### src/rtl/mode_sel_pkg.sv
// mode_sel_pkg: shared encodings for the mode selector.
//   ms_state_e : press-tracking FSM states (IDLE / HELD / LONG)
//   DIR_UP / DIR_DOWN : values of the dir input
package mode_sel_pkg;

    typedef enum logic [1:0] {
        MS_IDLE = 2'd0,
        MS_HELD = 2'd1,
        MS_LONG = 2'd2
    } ms_state_e;

    localparam logic DIR_UP   = 1'b0;
    localparam logic DIR_DOWN = 1'b1;

endpackage

### src/rtl/mode_select_fsm_hold_timer.sv
// hold_timer: saturating press-duration counter for the long-press detector.
//   clk, rst : clock, async active-high reset
//   clr      : clear count to 0 (wins over en)
//   en       : count one more high sample, saturating at HOLD_TICKS
//   reached  : high when the sample counted on this edge is the HOLD_TICKS-th
//              (combinational, so the caller acts on the same edge)
module hold_timer #(
    parameter int unsigned HOLD_TICKS = 200
) (
    input  logic clk,
    input  logic rst,
    input  logic clr,
    input  logic en,
    output logic reached
);

    localparam int unsigned CNT_W = $clog2(HOLD_TICKS + 1);

    logic [CNT_W-1:0] cnt_q;
    logic [CNT_W-1:0] cnt_d;

    // Next count: clear, saturating increment, or hold.
    always_comb begin
        cnt_d = cnt_q;
        if (clr) begin
            cnt_d = '0;
        end else if (en && (cnt_q != CNT_W'(HOLD_TICKS))) begin
            cnt_d = cnt_q + CNT_W'(1);
        end
    end

    assign reached = en && !clr && (cnt_q == CNT_W'(HOLD_TICKS - 1));

    always_ff @(posedge clk or posedge rst) begin
        if (rst) begin
            cnt_q <= '0;
        end else begin
            cnt_q <= cnt_d;
        end
    end

endmodule

### src/rtl/mode_select_fsm.sv
// mode_select_fsm: N-mode selector stepped by a debounced button.
//   clk_100hz    : system tick clock
//   rst          : async active-high reset
//   press_level  : debounced button level
//   dir          : step direction (DIR_UP = +1, DIR_DOWN = -1)
//   lock         : ignore presses and drop any press in progress
//   mode         : registered mode index
//   mode_changed : one-cycle pulse per step or long-press load
//   wrapped      : one-cycle pulse when a step wraps around
// Build option: define MODE_SEL_LONG_PRESS_EN to commit steps on release and
// load DEFAULT_MODE after HOLD_TICKS high samples; otherwise steps commit on press.
module mode_select_fsm
    import mode_sel_pkg::*;
#(
    parameter int unsigned NUM_MODES    = 2,
    parameter int unsigned MODE_W       = 1,
    parameter int unsigned DEFAULT_MODE = 0,
    parameter int unsigned HOLD_TICKS   = 200
) (
    input  logic              clk_100hz,
    input  logic              rst,
    input  logic              press_level,
    input  logic              dir,
    input  logic              lock,
    output logic [MODE_W-1:0] mode,
    output logic              mode_changed,
    output logic              wrapped
);

    // Elaboration-time parameter sanity checks.
    if (NUM_MODES < 2 || NUM_MODES > 16) begin : g_bad_num_modes
        $error("NUM_MODES out of range 2..16");
    end
    if (MODE_W != (($clog2(NUM_MODES) < 1) ? 1 : $clog2(NUM_MODES))) begin : g_bad_mode_w
        $error("MODE_W must equal clog2(NUM_MODES)");
    end
    if (DEFAULT_MODE >= NUM_MODES) begin : g_bad_default
        $error("DEFAULT_MODE must be below NUM_MODES");
    end
    if (HOLD_TICKS < 2 || HOLD_TICKS > 4095) begin : g_bad_hold
        $error("HOLD_TICKS out of range 2..4095");
    end

    localparam int unsigned EXT_W = MODE_W + 1;

    logic              prev_q, prev_d;
    logic [MODE_W-1:0] mode_q, mode_d;
    logic              mode_changed_q, mode_changed_d;
    logic              wrapped_q, wrapped_d;

    logic              rise;
    logic              commit;
    logic [EXT_W-1:0]  mode_ext;
    logic [EXT_W-1:0]  step_ext;
    logic              step_wrap;

    assign rise     = press_level & ~prev_q;
    assign mode_ext = {1'b0, mode_q};

    // Candidate next mode for a step, wrapping by explicit compare.
    always_comb begin
        step_ext  = mode_ext;
        step_wrap = 1'b0;
        case (dir)
            DIR_UP: begin
                if (mode_ext == EXT_W'(NUM_MODES - 1)) begin
                    step_ext  = '0;
                    step_wrap = 1'b1;
                end else begin
                    step_ext = mode_ext + EXT_W'(1);
                end
            end
            DIR_DOWN: begin
                if (mode_ext == '0) begin
                    step_ext  = EXT_W'(NUM_MODES - 1);
                    step_wrap = 1'b1;
                end else begin
                    step_ext = mode_ext - EXT_W'(1);
                end
            end
        endcase
    end

`ifdef MODE_SEL_LONG_PRESS_EN
    ms_state_e state_q, state_d;
    logic      fall;
    logic      tmr_clr;
    logic      tmr_en;
    logic      tmr_reached;

    assign fall = ~press_level & prev_q;

    hold_timer #(
        .HOLD_TICKS(HOLD_TICKS)
    ) u_hold_timer (
        .clk     (clk_100hz),
        .rst     (rst),
        .clr     (tmr_clr),
        .en      (tmr_en),
        .reached (tmr_reached)
    );
`endif

    // Next-state and output logic.
    always_comb begin
        prev_d         = press_level;
        mode_d         = mode_q;
        mode_changed_d = 1'b0;
        wrapped_d      = 1'b0;
        commit         = 1'b0;
`ifdef MODE_SEL_LONG_PRESS_EN
        state_d = state_q;
        tmr_clr = 1'b0;
        tmr_en  = 1'b0;
        if (lock) begin
            state_d = MS_IDLE;
            tmr_clr = 1'b1;
        end else begin
            case (state_q)
                MS_IDLE: begin
                    if (rise) begin
                        state_d = MS_HELD;
                        tmr_en  = 1'b1;
                    end
                end
                MS_HELD: begin
                    if (press_level) begin
                        tmr_en = 1'b1;
                        if (tmr_reached) begin
                            mode_d         = MODE_W'(DEFAULT_MODE);
                            mode_changed_d = 1'b1;
                            state_d        = MS_LONG;
                        end
                    end else begin
                        // Released before the hold threshold: short press.
                        commit  = 1'b1;
                        state_d = MS_IDLE;
                        tmr_clr = 1'b1;
                    end
                end
                MS_LONG: begin
                    if (fall) begin
                        state_d = MS_IDLE;
                        tmr_clr = 1'b1;
                    end
                end
                default: begin
                    state_d = MS_IDLE;
                    tmr_clr = 1'b1;
                end
            endcase
        end
`else
        commit = rise & ~lock;
`endif
        if (commit) begin
            mode_d         = step_ext[MODE_W-1:0];
            mode_changed_d = 1'b1;
            wrapped_d      = step_wrap;
        end
    end

    // prev resets high so a level still held at reset release is not a rise;
    // it drops only once the button is sampled low.
    always_ff @(posedge clk_100hz or posedge rst) begin
        if (rst) begin
            prev_q         <= 1'b1;
            mode_q         <= MODE_W'(DEFAULT_MODE);
            mode_changed_q <= 1'b0;
            wrapped_q      <= 1'b0;
`ifdef MODE_SEL_LONG_PRESS_EN
            state_q        <= MS_IDLE;
`endif
        end else begin
            prev_q         <= prev_d;
            mode_q         <= mode_d;
            mode_changed_q <= mode_changed_d;
            wrapped_q      <= wrapped_d;
`ifdef MODE_SEL_LONG_PRESS_EN
            state_q        <= state_d;
`endif
        end
    end

    assign mode         = mode_q;
    assign mode_changed = mode_changed_q;
    assign wrapped      = wrapped_q;

endmodule

### config.mk
export PLATFORM = ihp-sg13g2
export DESIGN_NAME = mode_select_fsm
export DESIGN_NICKNAME = d
export VERILOG_FILES = /design/src/rtl/mode_sel_pkg.sv /design/src/rtl/mode_select_fsm_hold_timer.sv /design/src/rtl/mode_select_fsm.sv
export SDC_FILE = /design/constraint.sdc
export NUM_CORES = 1
export LEC_CHECK = 0
export CORE_AREA = 17 17 80 83
export DETAILED_ROUTE_END_ITERATION = 10
export DIE_AREA = 0 0 97 100
export DONT_BUFFER_PORTS = 1
export SLEW_MARGIN = 20
export SYNTH_ARGS = -nofsm -noshare
export SYNTH_HDL_FRONTEND = slang
export SYNTH_HIERARCHICAL = 1
export SYNTH_SLANG_ARGS = --single-unit
### constraint.sdc
create_clock -name clk_100hz -period 0.8 [get_ports clk_100hz]
set_input_delay 0.04 -clock clk_100hz [delete_from_list [all_inputs] [get_ports clk_100hz]]
set_output_delay 0.04 -clock clk_100hz [all_outputs]
set_load 0.03 [all_outputs]
==> results.md, run 1 <==
- CTS Root Cell: buf_2
- Yosys cell types: 5
- RSZ-0062 raised after global routing: false
- DRT iter0 DRCs: 9
- CTS tree: done
- Hold-fix buffers, CTS: 1
- Worst vdd ir: 0.700 mV
- Worst-Skew Late Latency: ~140 ps
- Compound-Gate Fraction of Synth Area: 0%
- Final nets: 23
- Final hold violations: 0
- Req. time, crit path: around 800 ps
- Routed WL per cell: roughly 32 um
- Status: finished clean
- Ant. Diodes: 0
- Final setup viols: 0
- Slew margin rel.: 94.4%
- Cells after DPL: 12
- Placer Congestion: 0.451
- Min-delay src: dir
- Largest net degree at the start of global routing: 5
- Pins over their fanout limit: 0
- # Taps: 0
- Worst r2r path cells: 2
- Fraction of synthesized area in multiplexers: 0%
- Worst-margin pin slew: 139 ps
- Initial antenna violation count: 0
- Ratio of cells with drive above 1 in the final layout: between 10% and 20%
- Setup ws final: around 240 ps
- Final hold slack: 24.5 ps
- Vias per Instance: 4.88
- Setup CP Type: reg -> reg
- Period utilisation layout: about 70%
- Total GRT Usage: 1.00%
- Worst reg2reg setup slack: 240 ps
- Area post-placement: 269 sq um
- CP max stage cell: dfrbpq_1
- Via count: 78
- CTS H-tree depth: 1
- Leakage power: 216 nW
- Final Slew Violations: 0
- Synthesized area: 261 sq um
- Main combinational cell family by area after synthesis: XOR/XNOR gates
- CORE AREA: about 3800 sq um
- PD cells: 1690 nW/um^2
- Max-Cap Viols: 0
- Worst hold-check path type: in -> reg
- Critical path's largest stage delay: 170 ps
- WP data arrival: 570 ps
- Syn Nets: 16
- Max Fclk: between 1.5 and 2 GHz
- PostCTS Resize Cnt: 0
- CTS Buf Count: 3
- Mapped Cells: 11
- Post-CTS Setup Bufs: 0
- Gr ovfl total: 0
- Xor and xnor area share after synthesis: 11.1%
- Crit path cell chain: nand3b_1, xnor2_1
- R2r startpoint: prev_q
- DR DRC count: 0
- Final ANT Viol Nets: 0
- Number of global-route vias before repair: 104
- Reg-to-reg endpoint: mode
- Clk slew on worst S/H paths: 30 ps
- Post-layout instance count excluding filler cells: 16
- Full die area: 9700 sq um
- TritonRoute pass-1 iters: 2
- Simple-gate share of the synthesized area: 7.64%
- Sink Count: 4
- Register area share after synthesis: between 70% and 80%
- Post-detailed-routing wire length: between 500 and 600 um
- Post-synthesis register bit count: 4
- Synthesized area per cell: 23.8 sq um
- Clk buf depth: 2
- Post-route cell area: 312 sq um
- Initial Utilization: between 6 and 7%
- Port Buffers: 0
- Critical Path Start Type: flip-flop
- Clock period minus worst slack: 558 ps
- Chip width: 97 um
- Endpoint class of the critical path: flip-flop
- Setup TNS: 0 ps
- Area grow syn2layout: 19.4%
- First-pass GRT wire length: around 800 um
- Io pins: 8
- Chip Height: 100 um
- Hold path depth: 2
- Worst-case clock skew: around 2.7 ps
- Yosys warns: 3
- Hold Path End: wrapped
- Crit Path Max Fanout: 3
- Row cnt: 16
- Setup WS pre-CTS: 241 ps
## per-stage QoR
stage | util (%) | power, mW
2_1_floorplan | - | 0.387
3_3_place_gp | 7.12 | 0.407
3_5_place_dp | 7.12 | 0.409
4_1_cts | 8.27 | 0.537
5_1_grt | 8.27 | 0.560
6_report | 8.27 | 0.529
## cell families (layout without fill, tap and decap cells)
logic type,count (synthesis),after routing
DFF,4,4
and+or+nand+nor,2,2
xor gates and xnor gates,2,2
buffers and inverters,3,8
## state kept, by name, indices dropped and copies added, names as in the netlist
| name | count |
|---|---|
| mode | 1 |
| prev_q | 1 |
| wrapped | 1 |
| mode_changed | 1 |
## metal layers
metal	GRT usage, %	vias up	wire [um]
Metal1	-	45	-
Metal2	2.50	33	264
Metal3	1.63	0	245
Metal4	0	0	0
Metal5	0	-	0
## worst max-delay path: cells and delay by family, from the launching register on
kind	cells	cell delay [ps]
DFF	1	170
and+or+nand+nor	1	140
xor gates and xnor gates	1	120
## worst max-delay path by stage
stage	start	end	cells after the start
floorplan	mode	wrapped	2
global placement	prev_q	mode	2
detailed placement	prev_q	mode	2
CTS	prev_q	mode	2
global route	prev_q	mode	2
finish	prev_q	mode	2
## layout by cell type (no fill, tap or decap), drive strengths merged
master and instances:
nor2 1, nand3b 1, inv 3, xnor2 2, buf 4, dfrbpq 4, dlygate4sd3 1
## final cells by class
class | count | area [sq um]
sequential | 4 | 196
fill | 291 | 3460
multi-input combinational | 4 | 49.0
timing repair buffer | 2 | 23.6
inverter | 3 | 16.3
clock buffer | 3 | 27.2
## cell usage after synthesis, drive strengths merged
cell type  number  area (sq um)
nand3b          1          12.7
nor2            1          7.26
inv             3          16.3
dfrbpq          4           196
xnor2           2          29.0
## where the power goes
part,internal (mW),switching [mW]
logic,0.0297,0.0400
clock network,0.0730,0.0494
registers,0.314,0.0225
Note: power is estimated with default switching activity, not from simulation.
==> inputs of run 2 (changes only) <==
--- a/config.mk
+++ b/config.mk
@@ -5,6 +5,7 @@
 export SDC_FILE = /design/constraint.sdc
 export NUM_CORES = 1
 export LEC_CHECK = 0
+export ABC_AREA = 1
 export CORE_AREA = 17 17 80 83
 export DETAILED_ROUTE_END_ITERATION = 10
 export DIE_AREA = 0 0 97 100
==> run 2 against run 1 <==
Cell count up 31%. Critical path depth up 3. First-iteration DRC count down 67%. Largest cell class unchanged. Combinational power down 29%.
==> results.md, run 2 <==
- Status: finished clean
- Max Fclk: 1.66 GHz
- Final setup viols: 0
- RSZ-0062 raised after global routing: false
- Worst-margin pin slew: 143 ps
- Yosys warns: 3
- WL Metal2: about 250 um
- Post-detailed-routing wire length: 475 um
- Cell taking the most area after synthesis: dfrbpq_1
- FF+latch area: 196 sq um
- Bufs and invs on worst path: 1
- Worst hold-check path type: in -> reg
- Gr ovfl total: 0
- Cell types with the highest counts after synthesis: 4 x dfrbpq_1, 3 x inv_1, 3 x nand2_2
- Total GRT Usage: 0.891%
- Via count: 103
- Post-CTS Setup Bufs: 0
- Leakage power: 213 nW
- Endpoint class of the critical path: flip-flop
- Hold-fix buffers, CTS: 1
- CP max stage cell: dlygate4sd3_1
- Layout fillers: between 200 and 300
- Post-route cell area: between 300 and 400 sq um
- Top delay family on crit path: buffers and inverters
- Clock period minus worst slack: 603 ps
- Synth top area share: 63.9%
- Final hold violations: 0
- Critical Path Start Type: input pin
- Io pins: 8
- Worst-case clock skew: 0.265 ps
- DRT iter0 DRCs: 3
- Ratio of cells with drive above 1 in the final layout: between 30% and 40%
- Worst-Skew Late Latency: roughly 140 ps
- Sink Count: 4
- Initial antenna violation count: 0
- Final nets: 28
- Period utilisation layout: 75.4%
- Final ANT Viol Nets: 0
- Largest net degree at the start of global routing: 5
- CORE AREA: ~3800 sq um
- Full die area: ~9700 sq um
- PostCTS Resize Cnt: 0
- Most frequent cells in the layout: 4 x dfrbpq_1, 3 x inv_1, 3 x nand2_2, 3 x buf_2
- Worst vdd ir: 0.443 mV
- CTS tree: done
- Routed WL per cell: around 23 um
- Crit path cell chain: dlygate4sd3_1, nand2_2, nor2b_2, nand2_2, nand2_2
- Clk buf depth: 2
- CTS H-tree depth: 1
- Final hold slack: 20.6 ps
- CTS Root Cell: buf_2
- Area of the multi-input gates: 83.5 sq um
- Metal4 WL post-DR: 0 um
- Clk slew on worst S/H paths: 30 ps
- Register area share after synthesis: 63.9%
- Setup CP Type: in -> reg
- WL Metal3: 220 um
- Row cnt: 16
- Yosys cell types: 9
- WP data arrival: 630 ps
- Crit Path Max Fanout: 2
- Vias per Instance: around 4.9
- Port Buffers: 0
- # Taps: 0
- Initial Utilization: around 8%
- Syn Nets: 21
- Area post-placement: ~310 sq um
- Prevailing post-synth register cell: dfrbpq_1
- Setup TNS: 0 ps
- Max-Cap Viols: 0
- Ant. Diodes: 0
- Final Slew Violations: 0
- Area contributors post-synth: dfrbpq_1 64%, nand2_2 11%, inv_1 5.3%
- Total Power: 0.478 mW
- CTS Buf Count: 3
- Req. time, crit path: 820 ps
- Most common cell in the netlist: dfrbpq_1
- Post-synthesis register bit count: 4
- Area grow syn2layout: 16.6%
- Pins over their fanout limit: 0
- Chip Height: 100 um
- Setup WS pre-CTS: 269 ps
- DR DRC count: 0
- Worst path most repeated cell: nand2_2
- Chip width: just under 100 um
- PD cells: between 1000 and 1500 nW/um^2
- Slew margin rel.: 94.3%
- Most common cell after layout, fill and taps aside: dfrbpq_1
- Critical path's largest stage delay: 370 ps
- Placer Congestion: 0.436
- Mapped Cells: 16
- First-pass GRT wire length: 748 um
- Synthesized area per cell: 19.2 sq um
- Setup ws final: 197 ps
- TritonRoute pass-1 iters: 2
- Synthesized area: between 300 and 400 sq um
- Number of global-route vias before repair: 109
-- run 2: changes by cell type after synthesis --
cell,before,now
inv_4,0,1
nand2_1,0,1
nand2_2,0,3
nand3_1,0,1
nand3b_1,1,0
nor2b_2,0,1
xnor2_1,2,1
-- run 2: layout make-up --
| type | instances | area share (%) |
|---|---|---|
| clock buffer | 3 | 7.61 |
| inverter | 4 | 7.61 |
| multi-input combinational | 8 | 23.4 |
| sequential | 4 | 54.8 |
| timing repair buffer | 2 | 6.60 |
-- run 2: per-layer routing --
layer | global-route usage, % | vias to the layer above | share of wire, %
Metal5 | 0 | - | 0
Metal3 | 1.10 | 0 | 46
Metal1 | - | 59 | -
Metal4 | 0 | 0 | 0
Metal2 | 2.72 | 44 | 53
-- run 2: kinds of logic (layout without fill, tap and decap cells) --
logic type | Yosys count | after routing | synth area share (%)
buffers and inverters | 4 | 9 | 8.88
flip-flops | 4 | 4 | 63.9
AND/OR/NAND/NOR | 7 | 7 | 22.5
XOR/XNOR | 1 | 1 | 4.73
-- run 2: path summary, 6_finish.rpt --
| path | from | end | slack [ps] | depth (start not counted) |
|---|---|---|---|---|
| max in group asynchronous | rst | prev_q | 670 | 1 |
| hold / removal | press_level | wrapped | 20 | 2 |
| setup reg to reg | prev_q | mode | 280 | 3 |
| setup / recovery | press_level | mode | 200 | 5 |
| hold reg to reg | prev_q | mode_changed | 290 | 2 |
| min in group asynchronous | rst | mode | 110 | 1 |
-- run 2: per-stage QoR --
step	utilization, %	std cells
detailed placement	8.32	17
global route	9.47	21
global placement	8.32	17
finish	9.47	21
floorplan	-	16
CTS	9.47	21
-- run 2: power breakdown --
part | switching (mW) | internal [mW] | total (mW)
Combinational | 0.0292 | 0.0204 | 0.0497
Sequential | 0.0139 | 0.292 | 0.306
Clock | 0.0485 | 0.0730 | 0.122
Total | 0.0916 | 0.386 | 0.478
